This run uses the ASAP7 PDK with modified .lib files. The gates' delay, capacitance and power values were changed, so the results differ from those of the original ASAP7. The other PDK files (.lef, .gds, wire RC) are unchanged.

## config.mk

```make
export PLATFORM = asap7
export DESIGN_NAME = mac_seq_ctrl
export DESIGN_NICKNAME = d
export VERILOG_FILES = /design/src/rtl/mac_ctrl_pkg.sv /design/src/rtl/mac_seq_cnt.sv /design/src/rtl/mac_seq_ctrl.sv
export SDC_FILE = /design/constraint.sdc
export NUM_CORES = 1
export LEC_CHECK = 0
export BC_NLDM_LIB_FILES = /design/modified/asap7sc7p5t_AO_RVT_FF_nldm_211120.lib /design/modified/asap7sc7p5t_INVBUF_RVT_FF_nldm_220122.lib /design/modified/asap7sc7p5t_OA_RVT_FF_nldm_211120.lib /design/modified/asap7sc7p5t_SIMPLE_RVT_FF_nldm_211120.lib /design/modified/asap7sc7p5t_SEQ_RVT_FF_nldm_220123.lib
export BUFFER_PORTS_ARGS = -buffer_cell BUFx4_ASAP7_75t_R
export CAP_MARGIN = 20
export CORE_MARGIN = 2.5
export CORE_UTILIZATION = 43
export CORNER = BC
export CTS_CLUSTER_SIZE = 28
export DETAILED_ROUTE_END_ITERATION = 7
export PLACE_DENSITY = 0.8
export SETUP_SLACK_MARGIN = 15.0
export SYNTH_ARGS = -nofsm -noshare
export SYNTH_HDL_FRONTEND = slang
export SYNTH_SLANG_ARGS = --single-unit
```

## constraint.sdc

```tcl
# times in ps, capacitances in fF
create_clock -name clk -period 250 [get_ports clk]
set_input_delay 37.5 -clock clk [delete_from_list [all_inputs] [get_ports clk]]
set_output_delay 37.5 -clock clk [all_outputs]
set_load 2 [all_outputs]
```

## src/rtl/mac_ctrl_pkg.sv

```systemverilog
// Shared types and sizing helpers for the MAC sequencer.
package mac_ctrl_pkg;

  localparam int unsigned DEF_DATA_W     = 8;
  localparam int unsigned DEF_ACC_W      = 16;
  localparam int unsigned DEF_N_TAPS     = 4;
  localparam int unsigned DEF_ACC_CYCLES = 4;

  typedef enum logic [2:0] {
    IDLE,
    LOAD_W,
    LOAD_X,
    RUN,
    CAPTURE,
    HOLD
  } state_e;

  // Bits needed to hold values 0..n-1, never less than one.
  function automatic int unsigned cnt_w(input int unsigned n);
    return (n <= 2) ? 1 : $clog2(n);
  endfunction

endpackage

```

## src/rtl/mac_seq_cnt.sv

```systemverilog
// Loadable down-counter with a zero flag; decrement saturates at zero.
module mac_seq_cnt
  import mac_ctrl_pkg::*;
#(
  parameter int unsigned W = 2
) (
  input  logic         clk,
  input  logic         rst,
  input  logic         load,
  input  logic         dec,
  input  logic [W-1:0] load_val,
  output logic [W-1:0] cnt,
  output logic         zero_c
);

  assign zero_c = (cnt == '0);

  always_ff @(posedge clk or negedge rst) begin
    if (!rst) begin
      cnt <= '0;
    end else if (load) begin
      cnt <= load_val;
    end else if (dec && !zero_c) begin
      cnt <= cnt - W'(1);
    end
  end

endmodule

```

## src/rtl/mac_seq_ctrl.sv

```systemverilog
// Sequencer steering a byte stream into the MAC weight/input registers,
// running the MAC for a fixed number of enabled cycles and returning the result.
module mac_seq_ctrl
  import mac_ctrl_pkg::*;
#(
  parameter int unsigned DATA_W     = DEF_DATA_W,
  parameter int unsigned ACC_W      = DEF_ACC_W,
  parameter int unsigned N_TAPS     = DEF_N_TAPS,
  parameter int unsigned ACC_CYCLES = DEF_ACC_CYCLES
) (
  input  logic              clk,
  input  logic              rst,
  input  logic              start,
  input  logic              keep_w,
  input  logic              abort,
  output logic              busy,
  input  logic              in_valid,
  output logic              in_ready,
  input  logic [DATA_W-1:0] in_data,
  output logic [DATA_W-1:0] mac_in,
  output logic [N_TAPS-1:0] mac_ld_tap,
  output logic              mac_ld,
  output logic              mac_clken,
  input  logic [ACC_W-1:0]  mac_out,
  output logic              res_valid,
  input  logic              res_ready,
  output logic [ACC_W-1:0]  res_data
);

  localparam int unsigned TAP_W = cnt_w(N_TAPS);
  localparam int unsigned CYC_W = cnt_w(ACC_CYCLES);

  state_e              state_q;
  state_e              state_d;
  logic                hs;
  logic                tap_load;
  logic                tap_dec;
  logic                cyc_load;
  logic                cyc_dec;
  logic                cap;
  logic [TAP_W-1:0]    tap_cnt;
  logic [TAP_W-1:0]    tap_idx;
  logic                tap_zero;
  logic [CYC_W-1:0]    cyc_cnt;
  logic                cyc_zero;
  logic                cyc_cnt_unused;
  logic [N_TAPS-1:0]   tap_stb_d;
  logic                ld_d;
  logic [DATA_W-1:0]   mac_in_d;

  // Tap counter holds remaining weights; index counts up from tap 0.
  mac_seq_cnt #(.W(TAP_W)) u_tap_cnt (
    .clk      (clk),
    .rst      (rst),
    .load     (tap_load),
    .dec      (tap_dec),
    .load_val (TAP_W'(N_TAPS - 1)),
    .cnt      (tap_cnt),
    .zero_c   (tap_zero)
  );

  mac_seq_cnt #(.W(CYC_W)) u_cyc_cnt (
    .clk      (clk),
    .rst      (rst),
    .load     (cyc_load),
    .dec      (cyc_dec),
    .load_val (CYC_W'(ACC_CYCLES - 1)),
    .cnt      (cyc_cnt),
    .zero_c   (cyc_zero)
  );

  assign cyc_cnt_unused = ^cyc_cnt;
  assign tap_idx        = TAP_W'(N_TAPS - 1) - tap_cnt;
  assign hs             = in_valid & in_ready;

  // Next-state and next-strobe logic; abort overrides everything.
  always_comb begin
    state_d   = state_q;
    tap_load  = 1'b0;
    tap_dec   = 1'b0;
    cyc_load  = 1'b0;
    cyc_dec   = 1'b0;
    cap       = 1'b0;
    tap_stb_d = '0;
    ld_d      = 1'b0;
    mac_in_d  = mac_in;

    unique case (state_q)
      IDLE: begin
        if (start) begin
          tap_load = 1'b1;
          state_d  = keep_w ? LOAD_X : LOAD_W;
        end
      end
      LOAD_W: begin
        if (hs) begin
          mac_in_d  = in_data;
          tap_stb_d = N_TAPS'(1) << tap_idx;
          tap_dec   = 1'b1;
          if (tap_zero) state_d = LOAD_X;
        end
      end
      LOAD_X: begin
        if (hs) begin
          mac_in_d = in_data;
          ld_d     = 1'b1;
          cyc_load = 1'b1;
          state_d  = RUN;
        end
      end
      RUN: begin
        if (cyc_zero) state_d = CAPTURE;
        else          cyc_dec = 1'b1;
      end
      CAPTURE: begin
        cap     = 1'b1;
        state_d = HOLD;
      end
      HOLD: begin
        if (res_ready) state_d = IDLE;
      end
      default: state_d = IDLE;
    endcase

    if (abort) begin
      state_d   = IDLE;
      tap_load  = 1'b0;
      tap_dec   = 1'b0;
      cyc_load  = 1'b0;
      cyc_dec   = 1'b0;
      cap       = 1'b0;
      tap_stb_d = '0;
      ld_d      = 1'b0;
      mac_in_d  = mac_in;
    end
  end

  // Outputs are registered from the next state so they align with the state they describe.
  // mac_ld coincides with the first enabled MAC cycle.
  always_ff @(posedge clk or negedge rst) begin
    if (!rst) begin
      state_q    <= IDLE;
      busy       <= 1'b0;
      in_ready   <= 1'b0;
      mac_in     <= '0;
      mac_ld_tap <= '0;
      mac_ld     <= 1'b0;
      mac_clken  <= 1'b0;
      res_valid  <= 1'b0;
      res_data   <= '0;
    end else begin
      state_q    <= state_d;
      busy       <= (state_d != IDLE);
      in_ready   <= (state_d == LOAD_W) || (state_d == LOAD_X);
      mac_in     <= mac_in_d;
      mac_ld_tap <= tap_stb_d;
      mac_ld     <= ld_d;
      mac_clken  <= (state_d == RUN);
      res_valid  <= (state_d == HOLD);
      if (cap) res_data <= mac_out;
    end
  end

endmodule

```

## asap7_excerpts/config.mk

```make
# Excerpt of asap7/config.mk
# The design's config.mk overrides what is set with ?=.
export DONT_USE_CELLS          = *x1p*_ASAP7* *xp*_ASAP7*
export DONT_USE_CELLS          += SDF* ICG*
export MIN_ROUTING_LAYER       ?= M2
export MIN_CLK_ROUTING_LAYER   ?= M4
export MAX_ROUTING_LAYER       ?= M7
```

## asap7_excerpts/tech.lef

```lef
# Excerpt of asap7/lef/asap7_tech_1x_201209.lef
LAYER M1
  TYPE ROUTING ;
  DIRECTION VERTICAL ;
  PITCH 0.036 ;
  WIDTH 0.018 ;
END M1
LAYER M2
  TYPE ROUTING ;
  DIRECTION HORIZONTAL ;
  WIDTH 0.018 ;
  PITCH 0.045 0.036 ;
END M2
LAYER M3
  TYPE ROUTING ;
  DIRECTION VERTICAL ;
  PITCH 0.036 ;
  WIDTH 0.018 ;
END M3
LAYER M4
  TYPE ROUTING ;
  DIRECTION HORIZONTAL ;
  PITCH 0.048 ;
  WIDTH 0.024 ;
END M4
LAYER M5
  TYPE ROUTING ;
  DIRECTION VERTICAL ;
  PITCH 0.048 ;
  WIDTH 0.024 ;
END M5
LAYER M6
  TYPE ROUTING ;
  DIRECTION HORIZONTAL ;
  PITCH 0.064 ;
  WIDTH 0.032 ;
END M6
LAYER M7
  TYPE ROUTING ;
  DIRECTION VERTICAL ;
  PITCH 0.064 ;
  WIDTH 0.032 ;
  TYPE ROUTING ;
  DIRECTION VERTICAL ;
END M7
# Excerpt of asap7/lef/asap7sc7p5t_28_R_1x_220121a.lef
SITE asap7sc7p5t
  CLASS CORE ;
  SIZE 0.054 BY 0.270 ;
END asap7sc7p5t
```

## asap7_excerpts/setRC.tcl

```tcl
# Excerpt of asap7/setRC.tcl
# Resistance in kohm and capacitance in fF, per um of wire. Final timing uses extracted values instead.
set_layer_rc -layer M2 -resistance 4.62311E-02 -capacitance 1.84542E-01
set_layer_rc -layer M3 -resistance 3.63251E-02 -capacitance 1.53955E-01
set_layer_rc -layer M4 -resistance 2.03083E-02 -capacitance 1.89434E-01
set_layer_rc -layer M5 -resistance 1.93005E-02 -capacitance 1.71593E-01
set_layer_rc -layer M6 -resistance 1.18619E-02 -capacitance 1.76146E-01
set_layer_rc -layer M7 -resistance 1.25311E-02 -capacitance 1.47030E-01
set_wire_rc -signal -resistance 3.23151E-02 -capacitance 1.73323E-01
set_wire_rc -clock -resistance 5.13971E-02 -capacitance 1.44549E-01
```

## asap7_excerpts/modified/cells.lib

```liberty
/* Modified .lib (not the original ASAP7 values) */
/* Excerpt of the modified library that the flow read. It holds, for a selection of cell families,
   the type with the most instances after synthesis of run 1. It also covers part of the worst setup
   path after layout of run 1. Delay tables are given for some arcs of that path, cut to the rows
   and columns near its slews and loads. Further tables are examples, with their first few index
   points only. Units and nominal conditions, the same in each file, are given once. Everything else
   is left out. */
/* /design/modified/asap7sc7p5t_AO_RVT_FF_nldm_211120.lib (modified) */
library (asap7sc7p5t_AO_RVT_FF_nldm_211120) {
  delay_model : table_lookup;
  capacitive_load_unit (1,ff);
  leakage_power_unit : "1pW";
  time_unit : "1ps";
  voltage_unit : "1V";
  nom_voltage : 0.77;
  lu_table_template (delay_template_7x7_x1) {
    variable_1 : input_net_transition;
    variable_2 : total_output_net_capacitance;
  }
  cell (AO21x1_ASAP7_75t_R) {
    area : 0.08748;
    leakage_power () {
      value : 127.944;
    }
    pin (Y) {
      direction : output;
      function : "(A1 * A2) + (B)";
      max_capacitance : 46.08;
      timing () {
        related_pin : "A2";
        timing_sense : positive_unate;
        timing_type : combinational;
        cell_rise (delay_template_7x7_x1) {
          index_1 ("10, 20");
          index_2 ("0.72, 1.44");
          values ( \
            "18.1804, 21.1732", \
            "21.0452, 24.1113" \
          );
        }
      }
    }
    pin (A1) {
      direction : input;
      capacitance : 0.79361;
    }
    pin (A2) {
      direction : input;
      capacitance : 0.811741;
    }
    pin (B) {
      direction : input;
      capacitance : 0.812113;
    }
  }
  cell (AO21x2_ASAP7_75t_R) {
    area : 0.10206;
    pin (Y) {
      direction : output;
      function : "(A1 * A2) + (B)";
      max_capacitance : 92.16;
      timing () {
        related_pin : "A2";
        timing_sense : positive_unate;
        timing_type : combinational;
        cell_rise (delay_template_7x7_x1) {
          index_1 ("10, 20, 40, 80");
          index_2 ("1.44, 2.88, 5.76");
          values ( \
            "21.8799, 25.1716, 30.9518", \
            "25.3148, 28.6415, 34.3952", \
            "30.2826, 33.6626, 39.5399", \
            "36.6626, 40.1322, 46.0141" \
          );
        }
      }
    }
    pin (A1) {
      direction : input;
      capacitance : 0.793133;
    }
    pin (A2) {
      direction : input;
      capacitance : 0.813514;
    }
    pin (B) {
      direction : input;
      capacitance : 0.813838;
    }
  }
}
/* /design/modified/asap7sc7p5t_INVBUF_RVT_FF_nldm_220122.lib (modified) */
library (asap7sc7p5t_INVBUF_RVT_FF_nldm_211120) {
  lu_table_template (delay_template_7x7_x1) {
    variable_1 : input_net_transition;
    variable_2 : total_output_net_capacitance;
  }
  cell (BUFx3_ASAP7_75t_R) {
    area : 0.08748;
    pin (Y) {
      direction : output;
      function : "A";
      max_capacitance : 92.16;
      timing () {
        related_pin : "A";
        timing_sense : positive_unate;
        timing_type : combinational;
        cell_rise (delay_template_7x7_x1) {
          index_1 ("10, 20, 40");
          index_2 ("2.88, 5.76");
          values ( \
            "12.8565, 15.368", \
            "15.2207, 17.7431", \
            "18.3818, 20.9326" \
          );
        }
      }
    }
    pin (A) {
      direction : input;
      capacitance : 0.707383;
    }
  }
  cell (BUFx6f_ASAP7_75t_R) {
    area : 0.1458;
    leakage_power () {
      value : 508.813;
    }
    pin (Y) {
      direction : output;
      function : "A";
      max_capacitance : 184.32;
    }
    pin (A) {
      direction : input;
      capacitance : 1.35982;
    }
  }
  cell (BUFx8_ASAP7_75t_R) {
    area : 0.17496;
    pin (Y) {
      direction : output;
      function : "A";
      max_capacitance : 368.64;
      timing () {
        related_pin : "A";
        timing_sense : positive_unate;
        timing_type : combinational;
        cell_rise (delay_template_7x7_x1) {
          index_1 ("10, 20");
          index_2 ("23.04, 46.08, 92.16");
          values ( \
            "22.8236, 29.999, 44.0328", \
            "25.421, 32.6845, 46.7036" \
          );
        }
      }
    }
    pin (A) {
      direction : input;
      capacitance : 0.956967;
    }
  }
  cell (INVx1_ASAP7_75t_R) {
    area : 0.04374;
    leakage_power () {
      value : 45.3365;
    }
    pin (Y) {
      direction : output;
      function : "!A";
      max_capacitance : 46.08;
    }
    pin (A) {
      direction : input;
      capacitance : 0.998225;
    }
  }
  cell (INVx2_ASAP7_75t_R) {
    area : 0.05832;
    pin (Y) {
      direction : output;
      function : "!A";
      max_capacitance : 92.16;
      timing () {
        related_pin : "A";
        timing_sense : negative_unate;
        timing_type : combinational;
        cell_rise (delay_template_7x7_x1) {
          index_1 ("20, 40");
          index_2 ("2.88, 5.76, 11.52");
          values ( \
            "13.966, 19.6402, 29.1014", \
            "18.5394, 26.2385, 37.6258" \
          );
        }
      }
    }
    pin (A) {
      direction : input;
      capacitance : 1.92786;
    }
  }
}
/* /design/modified/asap7sc7p5t_OA_RVT_FF_nldm_211120.lib (modified) */
library (asap7sc7p5t_OA_RVT_FF_nldm_211120) {
  lu_table_template (delay_template_7x7_x1) {
    variable_1 : input_net_transition;
    variable_2 : total_output_net_capacitance;
  }
  power_lut_template (power_template_7x7_x1) {
    variable_1 : input_transition_time;
    variable_2 : total_output_net_capacitance;
  }
  cell (OA21x2_ASAP7_75t_R) {
    area : 0.10206;
    leakage_power () {
      value : 152.727;
    }
    pin (Y) {
      direction : output;
      function : "(A1 * B) + (A2 * B)";
      max_capacitance : 92.16;
      timing () {
        related_pin : "A1";
        timing_sense : positive_unate;
        timing_type : combinational;
        cell_rise (delay_template_7x7_x1) {
          index_1 ("5, 10, 20");
          index_2 ("1.44, 2.88, 5.76");
          values ( \
            "21.6187, 25.1166, 31.1082", \
            "23.6388, 27.1375, 33.1244", \
            "27.5118, 30.9745, 36.9492" \
          );
        }
      }
      internal_power () {
        related_pin : "B";
        when : "(!A1 * A2)";
        rise_power (power_template_7x7_x1) {
          index_1 ("5, 10");
          index_2 ("1.44, 2.88, 5.76");
          values ( \
            "0.278586, 0.291478, 0.305845", \
            "0.271016, 0.283053, 0.298183" \
          );
        }
      }
    }
    pin (A1) {
      direction : input;
      capacitance : 0.593623;
    }
    pin (A2) {
      direction : input;
      capacitance : 0.62255;
    }
    pin (B) {
      direction : input;
      capacitance : 0.610868;
    }
  }
}
/* /design/modified/asap7sc7p5t_SIMPLE_RVT_FF_nldm_211120.lib (modified) */
library (asap7sc7p5t_SIMPLE_RVT_FF_nldm_250407) {
  lu_table_template (delay_template_7x7) {
    variable_1 : input_net_transition;
    variable_2 : total_output_net_capacitance;
  }
  power_lut_template (power_template_7x7) {
    variable_1 : input_transition_time;
    variable_2 : total_output_net_capacitance;
  }
  cell (AND3x1_ASAP7_75t_R) {
    area : 0.08748;
    cell_leakage_power : 92.8545;
    leakage_power () {
      value : 92.8545;
    }
    pin (Y) {
      direction : output;
      function : "(A * B * C)";
      max_capacitance : 46.08;
    }
    pin (A) {
      direction : input;
      capacitance : 0.633722;
    }
    pin (B) {
      direction : input;
      capacitance : 0.594074;
    }
    pin (C) {
      direction : input;
      capacitance : 0.626054;
    }
  }
  cell (AND3x2_ASAP7_75t_R) {
    area : 0.10206;
    pin (Y) {
      direction : output;
      function : "(A * B * C)";
      max_capacitance : 92.16;
      timing () {
        related_pin : "B";
        timing_sense : positive_unate;
        timing_type : combinational;
        cell_rise (delay_template_7x7) {
          index_1 ("5, 10, 20");
          index_2 ("2.88, 5.76");
          values ( \
            "24.1224, 29.1277", \
            "25.1223, 30.1241", \
            "27.1828, 32.1737" \
          );
        }
      }
    }
    pin (A) {
      direction : input;
      capacitance : 0.634502;
    }
    pin (B) {
      direction : input;
      capacitance : 0.593965;
    }
    pin (C) {
      direction : input;
      capacitance : 0.626152;
    }
  }
  cell (NAND2x1_ASAP7_75t_R) {
    area : 0.08748;
    cell_leakage_power : 111.725;
    leakage_power () {
      value : 111.725;
    }
    pin (Y) {
      direction : output;
      function : "(!A) + (!B)";
      max_capacitance : 46.08;
      timing () {
        related_pin : "A";
        timing_sense : negative_unate;
        timing_type : combinational;
        cell_rise (delay_template_7x7) {
          index_1 ("5, 10");
          index_2 ("0.72, 1.44");
          values ( \
            "6.7468, 8.48876", \
            "8.17276, 9.92513" \
          );
        }
      }
      internal_power () {
        related_pin : "B";
        rise_power (power_template_7x7) {
          index_1 ("5, 10");
          index_2 ("0.72, 1.44, 2.88");
          values ( \
            "0.357409, 0.390764, 0.421282", \
            "0.325978, 0.354917, 0.388576" \
          );
        }
      }
    }
    pin (A) {
      direction : input;
      capacitance : 1.07898;
    }
    pin (B) {
      direction : input;
      capacitance : 1.08055;
    }
  }
  cell (NOR2x1_ASAP7_75t_R) {
    area : 0.08748;
    cell_leakage_power : 74.7728;
    leakage_power () {
      value : 74.7728;
    }
    pin (Y) {
      direction : output;
      function : "(!A * !B)";
      max_capacitance : 46.08;
      timing () {
        related_pin : "A";
        timing_sense : negative_unate;
        timing_type : combinational;
        cell_rise (delay_template_7x7) {
          index_1 ("5, 10");
          index_2 ("0.72, 1.44, 2.88");
          values ( \
            "8.64918, 11.0573, 15.7671", \
            "10.2028, 12.6877, 17.4211" \
          );
        }
      }
    }
    pin (A) {
      direction : input;
      capacitance : 1.61237;
    }
    pin (B) {
      direction : input;
      capacitance : 1.6342;
    }
  }
  cell (OR4x1_ASAP7_75t_R) {
    area : 0.10206;
    cell_leakage_power : 73.7533;
    leakage_power () {
      value : 73.7533;
    }
    pin (Y) {
      direction : output;
      function : "(A) + (B) + (C) + (D)";
      max_capacitance : 46.08;
      timing () {
        related_pin : "A";
        timing_sense : positive_unate;
        timing_type : combinational;
        cell_rise (delay_template_7x7) {
          index_1 ("5, 10");
          index_2 ("0.72, 1.44, 2.88");
          values ( \
            "10.7739, 12.9985, 17.1704", \
            "12.3133, 14.5406, 18.7247" \
          );
        }
      }
    }
    pin (A) {
      direction : input;
      capacitance : 0.84087;
    }
    pin (B) {
      direction : input;
      capacitance : 0.785466;
    }
    pin (C) {
      direction : input;
      capacitance : 0.783788;
    }
    pin (D) {
      direction : input;
      capacitance : 0.806967;
    }
  }
  cell (TIEHIx1_ASAP7_75t_R) {
    area : 0.04374;
    cell_leakage_power : 1.35781;
    leakage_power () {
      value : 1.35781;
    }
    pin (H) {
      direction : output;
      function : "1";
    }
  }
}
/* /design/modified/asap7sc7p5t_SEQ_RVT_FF_nldm_220123.lib (modified) */
library (asap7sc7p5t_SEQ_RVT_FF_nldm_220123) {
  lu_table_template (delay_template_7x7) {
    variable_1 : input_net_transition;
    variable_2 : total_output_net_capacitance;
  }
  power_lut_template (passive_power_template_7x1) {
    variable_1 : input_transition_time;
  }
  cell (DFFASRHQNx1_ASAP7_75t_R) {
    area : 0.37908;
    leakage_power () {
      value : 366.088;
    }
    pin (QN) {
      direction : output;
      function : "IQN";
      max_capacitance : 46.08;
      timing () {
        related_pin : "CLK";
        timing_sense : non_unate;
        timing_type : rising_edge;
        cell_fall (delay_template_7x7) {
          index_1 ("20, 40");
          index_2 ("1.44, 2.88");
          values ( \
            "64.9222, 74.0937", \
            "70.935, 80.0932" \
          );
        }
      }
    }
    pin (CLK) {
      direction : input;
      capacitance : 0.709444;
      internal_power () {
        when : "(!D * !RESETN * !SETN * !QN)";
        rise_power (passive_power_template_7x1) {
          index_1 ("5, 10");
          values ( \
            "0.431505, 0.425261" \
          );
        }
      }
    }
    pin (D) {
      direction : input;
      capacitance : 0.879035;
    }
    pin (RESETN) {
      direction : input;
      capacitance : 1.1321;
    }
    pin (SETN) {
      direction : input;
      capacitance : 1.64189;
    }
    ff (IQN,IQNN) {
      clear : "!SETN";
      clocked_on : "CLK";
      next_state : "!D";
      preset : "!RESETN";
    }
  }
}
```

# results with the modified .lib
**The excerpt's cells in the synthesized netlist of run 1**

Cells by type:

| cell | number | area of all instances (um^2) |
|---|---|---|
| DFFASRHQNx1 | 40 | 15.163 |
| INVx1 | 39 | 1.706 |
| NAND2x1 | 22 | 1.925 |
| OA21x2 | 17 | 1.735 |
| AO21x1 | 9 | 0.787 |
| NOR2x1 | 9 | 0.787 |
| AND3x1 | 6 | 0.525 |
| OR4x1 | 4 | 0.408 |
| INVx2 | 4 | 0.233 |
| BUFx6f | 3 | 0.437 |
| AO21x2 | 2 | 0.204 |
| BUFx3 | 1 | 0.087 |
| TIEHIx1 | 1 | 0.044 |
| types not in the excerpt (17) | 30 | 3.893 |
| all cells | 187 | 27.935 |

**Worst setup path after layout of run 1, arc by arc**

Loads are pin plus wire capacitance. Wire resistance can move a delay away from a plain table lookup.

- Path kind: register to register
- Clock arrival at the launching flip-flop: 36.9 ps

Arc by arc:

| cell | arc | edge in and out | input wire delay (ps) | input transition (ps) | output load (fF) | arc delay (ps) |
|---|---|---|---|---|---|---|
| DFFASRHQNx1 | CLK -> QN | rise -> fall | 0.0 | 30.0 | 2.72 | 76.0 |
| INVx2 | A -> Y | fall -> rise | 0.2 | 38.2 | 4.11 | 21.2 |
| BUFx3 | A -> Y | rise -> rise | 0.2 | 27.3 | 3.07 | 16.5 |
| AND3x2 | B -> Y | rise -> rise | 0.1 | 8.8 | 3.12 | 25.1 |
| AO21x1 | A2 -> Y | rise -> rise | 0.5 | 16.2 | 1.01 | 21.1 |
| BUFx8 | A -> Y | rise -> rise | 0.1 | 12.6 | 24.23 | 21.6 |
| AO21x2 | A2 -> Y | rise -> rise | 4.9 | 27.3 | 1.10 | 26.3 |

- Arrival: 250.9 ps
- Required time: 269.5 ps
- Slack: 18.6 ps

# results with the modified .lib
==> flow_metrics.py, run 1 <==
metrics = {
    "run_status": {
        "status": "complete, no violations",
    },
    "placement": {
        "postPlaceCellArea_sq_um": 37.2,
        "port_buffers": 63,
        "pre_cts_ws_ps": 24.4,
        "gp_congestion": 0.530,
        "dpl.cell_count": 345,
        "hpwl_um": 484,
    },
    "clock_network": {
        "clockBufferDepth": 2,
        "cts.sinks": 40,
        "tritoncts": "done",
        "clock-root-buffer": "BUFx2",
        "cts_buffers": 5,
        "insertion_delay_ps": 37,
        "htreeDepth": 2,
        "clk_pin_slew_ps": 31,
    },
    "power": {
        "peakVddDrop_mv": 6.06,
        "leakage_nw": 36.2,
        "finalPower_mw": 0.935,
        "power.density_nw_per_um2": 24000,
    },
    "worst_setup_path": {
        "crit_type": "reg2reg",
        "cpPeakStageDelay_ps": 76,
        "path_delay_family": "flip-flops",
        "end_kind": "flip-flop",
        "cp_cell_sequence": "INVx2 -> BUFx3 -> AND3x2 -> AO21x1 -> BUFx8 -> AO21x2",
        "crit_path_max_fanout": 16,
        "worst-path-buf-inv": 3,
        "cp_data_arrival_time_ps": 251,
        "worstPathRequired_ps": 269,
        "start_kind": "flip-flop",
        "slowest_stage": "DFFASRHQNx1",
    },
    "die": {
        "rows": 29,
        "die_h_um": 13.1,
        "start_util_pct": 44.6,
        "die_area_sq_um": 171,
        "io_pins": 64,
        "core_sq_um": 62.6,
        "die_width_um": 13.1,
    },
    "logic_synthesis": {
        "synth.yosys.seq_area_share_pct": 54.3,
        "yosysUniqueCellTypes": 30,
        "synth-async-reset-ratio_pct": 100,
        "synth_warnings": 1,
        "synth_top_area_share_pct": 54.3,
        "synth_common_cells": "DFFASRHQNx1 (40), INVx1 (39), NAND2x1 (22)",
        "syn_area_per_cell_sq_um": 0.149,
        "yosysMostFrequentCell": "DFFASRHQNx1",
        "postSynthCellCount": 187,
        "synthFlopType": "DFFASRHQNx1",
        "synth_seq_cells": 40,
        "synth.area.top_cells": "DFFASRHQNx1 (54%), NAND2x1 (6.9%), OA21x2 (6.2%)",
        "syn-cell-area_sq_um": 27.9,
        "yosysTopAreaCell": "DFFASRHQNx1",
    },
    "final_layout": {
        "n_fill_cell": 339,
        "final_layout_size_suffix_gt1_share_pct": 41.1,
        "stdcell_area_sq_um": 38.9,
        "area_delta_synth_final_pct": 39.4,
        "seq_area_sq_um": 15.2,
        "layout.nets": 334,
        "post-route-util_pct": 62.2,
        "final-instance-count-excl-fill": 362,
        "multiInputGateArea_sq_um": 9.54,
        "diodes": 0,
    },
    "sta": {
        "final.setup.tns_ps": 0,
        "skew_ps": 4.04,
        "finalSetupViolations": 0,
        "holdWs_ps": 7.24,
        "max_slew.worst_pin.slew_ps": 102,
        "rsz0062_at_grt": "true",
        "clock.fmax_ghz": 4.32,
        "finalCritPeriodShare_pct": 92.6,
        "period_needed_ps": 231,
        "slew_violations": 0,
        "hold_violations": 0,
        "fin_ws_ps": 18.6,
        "slew_headroom_pct": 68.1,
    },
    "routing": {
        "wl_per_cell_um": 1.67,
        "via_count": 1968,
        "drtIter0Drc": 48,
        "first_pass_iters": 2,
        "viasPerCell": 5.44,
        "drt_wl_total_um": 606,
        "antenna_left": 0,
        "drt_drc_violations_left": 0,
    },
    "hold_path": {
        "hold_path.class": "in2reg",
    },
    "run": {
        "maxCapViolCount": 0,
    },
    "grt": {
        "grt_pass1_wl_um": 943,
        "grt-ovfl-total": 0,
        "grt_usage_pct": 4.40,
        "grt_max_degree": 41,
        "grt_pass1_vias": 1835,
    },
}
==> cells in the final DEF (no fill, tap or decap), types with 7 or more instances in the layout <==
cell,synthesis,final
AO21x1,9,9
BUFx2,3,7
BUFx3,1,12
BUFx4,0,63
DFFASRHQNx1,40,40
INVx1,39,39
NAND2x1,22,22
NOR2x1,9,9
OA21x2,17,17
TIEHIx1,1,40
==> report_power, final <==
part	internal, mW	switching (mW)
clock	0.100	0.102
sequential	0.344	0.0481
combinational	0.213	0.127
==> metal layers <==
layer / GRT usage [%] / vias up / share of wire (%) / wire length [um]
M1: - / 776 / - / -
M2: 8.11 / 1020 / 31 / 188
M3: 8.09 / 129 / 44 / 267
M4: 2.51 / 43 / 15 / 88
M5: 3.07 / 0 / 10 / 61
M6: 0 / 0 / 0 / 0
M7: 0 / - / 0 / 0
==> registers in the layout, indices dropped and copies added (netlist names), 2 cells and up <==
signal	count
u_tap_cnt.cnt	2
u_cyc_cnt.cnt	2
mac_in	8
state_q	3
res_data	16
mac_ld_tap	4
==> logic make-up after synthesis <==
family,count (synthesis),synth area share [%]
compound gates,38,14.7
other cells,1,0.157
flops,40,54.3
buf+inv,52,11.5
simple gates,56,19.4
==> what timing repair did <==
item | CTS | global route
gates resized for setup | 0 | 2
endpoints found under the hold margin | 35 | 3
setup endpoints to repair | 0 | 11
setup buffers | 0 | 7
hold buffers | 1 | 1
==> final cells by class <==
cell class,count,share of cell area (%)
clock inverters,1,0.187
multi-input cells,94,24.5
tie cells,40,4.49
clock buffers,7,2.13
repair buffers,79,20.4
flip-flops and latches,40,39.0
well taps,58,4.34
inverters,43,4.98
==> path summary, 6_finish.rpt <==
check,from,end,slack [ps],depth (start not counted)
worst max-delay path,state_q[0],mac_in[5],19,6
worst min-delay path,abort,res_valid,7,2
worst max register to register,state_q[0],mac_in[5],19,6
worst min register to register,u_cyc_cnt.cnt[1],u_cyc_cnt.cnt[1],66,2
max in group asynchronous,rst,mac_ld,201,3
min in group asynchronous,rst,res_data[4],10,3
Note: power is estimated with default switching activity, not from simulation.
==> run 2, diff against run 1 <==
--- a/config.mk
+++ b/config.mk
@@ -8,12 +8,14 @@
 export BC_NLDM_LIB_FILES = /design/modified/asap7sc7p5t_AO_RVT_FF_nldm_211120.lib /design/modified/asap7sc7p5t_INVBUF_RVT_FF_nldm_220122.lib /design/modified/asap7sc7p5t_OA_RVT_FF_nldm_211120.lib /design/modified/asap7sc7p5t_SIMPLE_RVT_FF_nldm_211120.lib /design/modified/asap7sc7p5t_SEQ_RVT_FF_nldm_220123.lib
 export BUFFER_PORTS_ARGS = -buffer_cell BUFx4_ASAP7_75t_R
 export CAP_MARGIN = 20
+export CELL_PAD_IN_SITES_DETAIL_PLACEMENT = 0
+export CELL_PAD_IN_SITES_GLOBAL_PLACEMENT = 1
 export CORE_MARGIN = 2.5
-export CORE_UTILIZATION = 43
+export CORE_UTILIZATION = 37
 export CORNER = BC
 export CTS_CLUSTER_SIZE = 28
 export DETAILED_ROUTE_END_ITERATION = 7
-export PLACE_DENSITY = 0.8
+export PLACE_DENSITY = 0.85
 export SETUP_SLACK_MARGIN = 15.0
 export SYNTH_ARGS = -nofsm -noshare
 export SYNTH_HDL_FRONTEND = slang
# results with the modified .lib
==> run 2 against run 1 <==
Clock-buffer cell count unchanged; clock skew grew 0.17 ps; combinational power about the same; power shrank 0.40%; routed wire length up 1.7%; hold slack worse by 0.62 ps; critical path type unchanged; largest cell class unchanged; via count is 1.8% lower; maximum frequency fell by 0.41%; first-iteration DRC count is 48% lower.
==> flow_metrics.py, run 2 (synthesized netlist as in run 1, its figures left out) <==
metrics = {
    "run_status": {
        "status": "complete, no violations",
    },
    "final_layout": {
        "diodes": 0,
        "area_delta_synth_final_pct": 38.5,
        "regMostFlops": "res_data",
        "top_regs": "res_data: 16 flops, mac_in: 8 flops, mac_ld_tap: 4 flops",
        "layout.nets": 330,
        "layout_common_cells": "BUFx4 (63), DFFASRHQNx1 (40), TIEHIx1 (40)",
        "largest_reg_flops": 16,
        "stdcell_area_sq_um": 38.7,
        "final_layout_size_suffix_gt1_share_pct": 40.0,
        "post-route-util_pct": 53.5,
        "layout_commonest_cell": "BUFx4",
        "final-instance-count-excl-fill": 362,
    },
    "routing": {
        "drt_wl_total_um": 616,
        "top_layer": "M5",
        "wl_per_cell_um": 1.70,
        "drtIter0Drc": 25,
        "via_count": 1932,
        "antenna_left": 0,
        "first_pass_iters": 4,
        "drt_drc_violations_left": 0,
        "route.layer.m2.wl_um": 221,
        "wl_m3_um": 272,
        "viasPerCell": 5.34,
        "routed-wl-m4_um": 60,
    },
    "die": {
        "die_area_sq_um": 187,
        "start_util_pct": 38.6,
        "die_width_um": 13.7,
        "io_pins": 64,
        "die_h_um": 13.7,
        "core_sq_um": 72.3,
        "rows": 31,
    },
    "power": {
        "peakVddDrop_mv": 5.90,
        "power.density_nw_per_um2": 24100,
        "finalPower_mw": 0.931,
        "leakage_nw": 35.5,
    },
    "sta": {
        "skew_ps": 4.21,
        "hold_violations": 0,
        "slew_headroom_pct": 71.4,
        "finalCritPeriodShare_pct": 92.9,
        "slew_violations": 0,
        "clock.fmax_ghz": 4.30,
        "max_slew.worst_pin.slew_ps": 91.6,
        "fin_ws_ps": 17.7,
        "holdWs_ps": 6.63,
        "rsz0062_at_grt": "true",
        "final.setup.tns_ps": 0,
        "finalSetupViolations": 0,
        "period_needed_ps": 232,
    },
    "hold_path": {
        "hold_path.class": "in2reg",
    },
    "grt": {
        "grt_pass1_vias": 1805,
        "grt_usage_pct": 4.01,
        "grt_pass1_wl_um": 962,
        "grt-ovfl-total": 0,
        "grt_max_degree": 41,
    },
    "placement": {
        "postPlaceCellArea_sq_um": 37.3,
        "gp_congestion": 0.541,
        "port_buffers": 63,
        "dpl.cell_count": 349,
        "pre_cts_ws_ps": 20.8,
        "hpwl_um": 499,
    },
    "worst_setup_path": {
        "end_kind": "flip-flop",
        "crit_type": "reg2reg",
        "cp_data_arrival_time_ps": 253,
        "rrSetupSlack_ps": 18,
        "worstPathRequired_ps": 271,
        "start_kind": "flip-flop",
        "crit_path_max_fanout": 5,
    },
    "clock_network": {
        "cts.sinks": 40,
        "clock-root-buffer": "BUFx2",
        "clockBufferDepth": 2,
        "cts_buffers": 5,
        "tritoncts": "done",
        "clk_pin_slew_ps": 31,
        "htreeDepth": 2,
        "insertion_delay_ps": 37,
    },
    "run": {
        "maxCapViolCount": 0,
    },
}
[run 2: worst paths after layout]
| kind | endpoint | depth (start not counted) | startpoint |
|---|---|---|---|
| max reg2reg | busy | 5 | state_q[0] |
| min reg2reg | u_cyc_cnt.cnt[1] | 2 | u_cyc_cnt.cnt[1] |
| min in group asynchronous | res_data[0] | 3 | rst |
| min | res_valid | 2 | abort |
| max | busy | 5 | state_q[0] |
| max in group asynchronous | mac_in[5] | 3 | rst |
[run 2: layer usage]
layer  up-vias  global-route usage [%]
M1         768                       -
M2         995                    7.83
M3         123                    7.04
M4          46                    1.86
M5           0                    3.17
M6           0                       0
M7           -                       0
[run 2: timing repair]
| action | 4_1_cts | 5_1_grt |
|---|---|---|
| setup buffers | 0 | 3 |
| gates resized for setup | 1 | 1 |
| endpoints found under the hold margin | 35 | 3 |
| setup endpoints to repair | 3 | 10 |
| pin swaps | 0 | 2 |
| hold buffers | 1 | 1 |
[run 2: layout make-up]
cell class,count,area (sq um)
clock buffers,7,0.831
clock inverters,1,0.0729
fillers,393,33.6
inverters,43,1.94
multi-input cells,94,9.52
flip-flops and latches,40,15.2
well taps,62,1.81
tie cells,40,1.75
repair buffers,75,7.60
[run 2: worst max-delay path, cell delays in order (launching register included)]
cell	delay, ps
DFFASRHQNx1	75
INVx2	20
OR5x1	39
OA211x2	45
AOI21x1	18
OR3x2	17
[run 2: power breakdown]
group	switching [mW]	total [mW]	internal, mW
registers	0.0477	0.392	0.344
clock network	0.103	0.203	0.100
logic	0.127	0.337	0.210
==> run 3, diff against run 2 <==
--- a/config.mk
+++ b/config.mk
@@ -5,6 +5,7 @@
 export SDC_FILE = /design/constraint.sdc
 export NUM_CORES = 1
 export LEC_CHECK = 0
+export ABC_AREA = 1
 export BC_NLDM_LIB_FILES = /design/modified/asap7sc7p5t_AO_RVT_FF_nldm_211120.lib /design/modified/asap7sc7p5t_INVBUF_RVT_FF_nldm_220122.lib /design/modified/asap7sc7p5t_OA_RVT_FF_nldm_211120.lib /design/modified/asap7sc7p5t_SIMPLE_RVT_FF_nldm_211120.lib /design/modified/asap7sc7p5t_SEQ_RVT_FF_nldm_220123.lib
 export BUFFER_PORTS_ARGS = -buffer_cell BUFx4_ASAP7_75t_R
 export CAP_MARGIN = 20
# results with the modified .lib
==> run 3 against run 2 <==
Synthesized cell count is 6.4% higher; combinational power increased by 26%; critical path depth stayed put; global-route usage barely moved; sequential power grew 17%; via count fell by 0.78%; first-iteration DRC count shrank 24%; clock-buffer cell count stayed put; non-clock buffer count fell by 3; hold slack worse by 0.85 ps; critical path type unchanged.
==> flow_metrics.py, run 3 <==
metrics = {
    "run_status": {
        "status": "complete, no violations",
    },
    "final_layout": {
        "final-instance-count-excl-fill": 376,
        "multiInputGateArea_sq_um": 10.7,
        "post-route-util_pct": 52.6,
        "regMostFlops": "res_data",
        "final_layout_size_suffix_gt1_share_pct": 36.9,
        "area_delta_synth_final_pct": 37.7,
        "largest_reg_flops": 16,
        "layout_commonest_cell": "BUFx4",
        "layout_common_cells": "BUFx4 (63), INVx1 (44), NAND2x1 (41)",
        "seq_area_sq_um": 15.2,
        "top_regs": "res_data: 16 flops, mac_in: 8 flops, mac_ld_tap: 4 flops",
        "n_fill_cell": 423,
        "layout.nets": 342,
        "diodes": 0,
    },
    "logic_synthesis": {
        "synthFlopType": "DFFASRHQNx1",
        "synth_seq_cells": 40,
        "yosysTopAreaCell": "DFFASRHQNx1",
        "synth_common_cells": "INVx1 (44), NAND2x1 (41), DFFASRHQNx1 (40)",
        "synth-async-reset-ratio_pct": 100,
        "yosysUniqueCellTypes": 25,
        "syn_area_per_cell_sq_um": 0.146,
        "synth.area.top_cells": "DFFASRHQNx1 (52%), NAND2x1 (12%), INVx1 (6.6%)",
        "yosysMostFrequentCell": "INVx1",
        "postSynthCellCount": 199,
        "syn-cell-area_sq_um": 29.1,
        "synth.yosys.seq_area_share_pct": 52.2,
        "synth_warnings": 1,
        "synth_top_area_share_pct": 52.2,
    },
    "grt": {
        "grt_pass1_vias": 1859,
        "grt_usage_pct": 3.98,
        "grt-ovfl-total": 0,
        "grt_pass1_wl_um": 987,
        "grt_max_degree": 41,
    },
    "sta": {
        "max_slew.worst_pin.slew_ps": 106,
        "skew_ps": 4.79,
        "finalSetupViolations": 0,
        "final.setup.tns_ps": 0,
        "fin_ws_ps": 22.6,
        "rsz0062_at_grt": "false",
        "clock.fmax_ghz": 4.40,
        "finalCritPeriodShare_pct": 91.0,
        "hold_violations": 0,
        "slew_violations": 0,
        "slew_headroom_pct": 66.8,
        "period_needed_ps": 227,
    },
    "clock_network": {
        "cts.sinks": 40,
        "clk_pin_slew_ps": 32,
        "clock-root-buffer": "BUFx2",
        "cts-resized-gates": 0,
        "cts_buffers": 5,
        "htreeDepth": 2,
        "tritoncts": "done",
        "insertion_delay_ps": 38,
        "clockBufferDepth": 2,
    },
    "run": {
        "maxCapViolCount": 0,
    },
    "routing": {
        "wl_per_cell_um": 1.63,
        "antenna_left": 0,
        "first_pass_iters": 3,
        "drt_drc_violations_left": 0,
        "drt_wl_total_um": 614,
        "drtIter0Drc": 19,
        "viasPerCell": 5.10,
        "via_count": 1917,
    },
    "power": {
        "power.density_nw_per_um2": 27200,
        "finalPower_mw": 1.09,
        "leakage_nw": 36.8,
        "peakVddDrop_mv": 7.43,
    },
    "worst_setup_path": {
        "end_kind": "flip-flop",
        "start_kind": "flip-flop",
        "crit_type": "reg2reg",
        "cp_data_arrival_time_ps": 246,
        "worstPathRequired_ps": 269,
        "crit_path_max_fanout": 19,
    },
    "die": {
        "die_h_um": 13.9,
        "rows": 32,
        "start_util_pct": 38.2,
        "io_pins": 64,
        "die_width_um": 13.9,
        "core_sq_um": 76.0,
        "die_area_sq_um": 192,
    },
    "placement": {
        "hpwl_um": 510,
        "dpl.cell_count": 365,
        "gp_congestion": 0.516,
        "port_buffers": 63,
        "pre_cts_ws_ps": 22.9,
    },
    "hold_path": {
        "hold_path.class": "in2reg",
    },
}
## run 3: changes by cell type after synthesis, moves of 3 or more
| cell | before | now |
|---|---|---|
| AO21x1 | 9 | 3 |
| INVx1 | 39 | 44 |
| OR4x1 | 4 | 1 |
| OAI21x1 | 0 | 13 |
| AND3x1 | 6 | 3 |
| NOR2x1 | 9 | 2 |
| NOR2x2 | 3 | 0 |
| NAND3x1 | 0 | 7 |
| NAND2x1 | 22 | 41 |
| AND4x1 | 3 | 0 |
## run 3: routing by layer
metal | track usage, % | wire length [um] | up-vias
M5 | 1.89 | 45 | 0
M1 | - | - | 769
M3 | 6.59 | 243 | 114
M6 | 0 | 0 | 0
M7 | 0 | 0 | -
M2 | 8.65 | 245 | 1004
M4 | 2.68 | 80 | 30
## run 3: repair_timing
action | CTS | global route
hold buffers | 1 | 1
setup buffers | 0 | 1
setup endpoints to repair | 0 | 22
endpoints found under the hold margin | 40 | 5
## run 3: cells by family (layout without fill, tap and decap cells)
logic type / Yosys count / after routing / share of synthesized area [%]
AOI/OAI and AO/OA: 33 / 33 / 12.1
xor gates and xnor gates: 1 / 1 / 0.552
buffers and inverters: 57 / 131 / 10.9
DFF: 40 / 40 / 52.2
other: 1 / 40 / 0.150
and+or+nand+nor: 67 / 67 / 24.1
## run 3: metrics by stage
step	hold slack, ps	area (sq um)
after global routing	2.66	40.0
after floorplan	13.0	30.8
after CTS	4.91	39.9
after global placement	42.9	38.9
final	5.78	40.0
after detailed placement	42.4	38.9
## run 3: final timing paths
check | from | slack [ps] | end | cells past startpoint
setup / recovery | state_q[1] | 23 | res_data[10] | 5
hold / removal | in_data[1] | 6 | mac_in[1] | 3
setup reg to reg | state_q[1] | 23 | res_data[10] | 5
hold reg to reg | mac_in[7] | 57 | mac_in[7] | 1
max in group asynchronous | rst | 203 | res_valid | 3
min in group asynchronous | rst | 12 | mac_in[1] | 3
## run 3: report_power, final
| part | internal [mW] | switching (mW) | total (mW) | leakage (nW) |
|---|---|---|---|---|
| clock | 0.100 | 0.104 | 0.205 | 1.38 |
| combinational | 0.258 | 0.168 | 0.426 | 26.4 |
| sequential | 0.398 | 0.0615 | 0.460 | 8.99 |
| total | 0.756 | 0.334 | 1.09 | 36.8 |
## run 3: layout make-up
| type | instances | area share, % |
|---|---|---|
| clock buffers | 7 | 2.08 |
| clock inverters | 1 | 0.182 |
| inverters | 51 | 6.01 |
| multi-input cells | 101 | 26.7 |
| flip-flops and latches | 40 | 37.9 |
| well taps | 64 | 4.66 |
| tie cells | 40 | 4.37 |
| repair buffers | 72 | 18.1 |
## run 3: worst max-delay path: stages (launching register included)
cell,delay (ps)
DFFASRHQNx1,76
INVx2,18
OR4x1,51
BUFx6f,24
NAND2x1,9
OA21x2,23
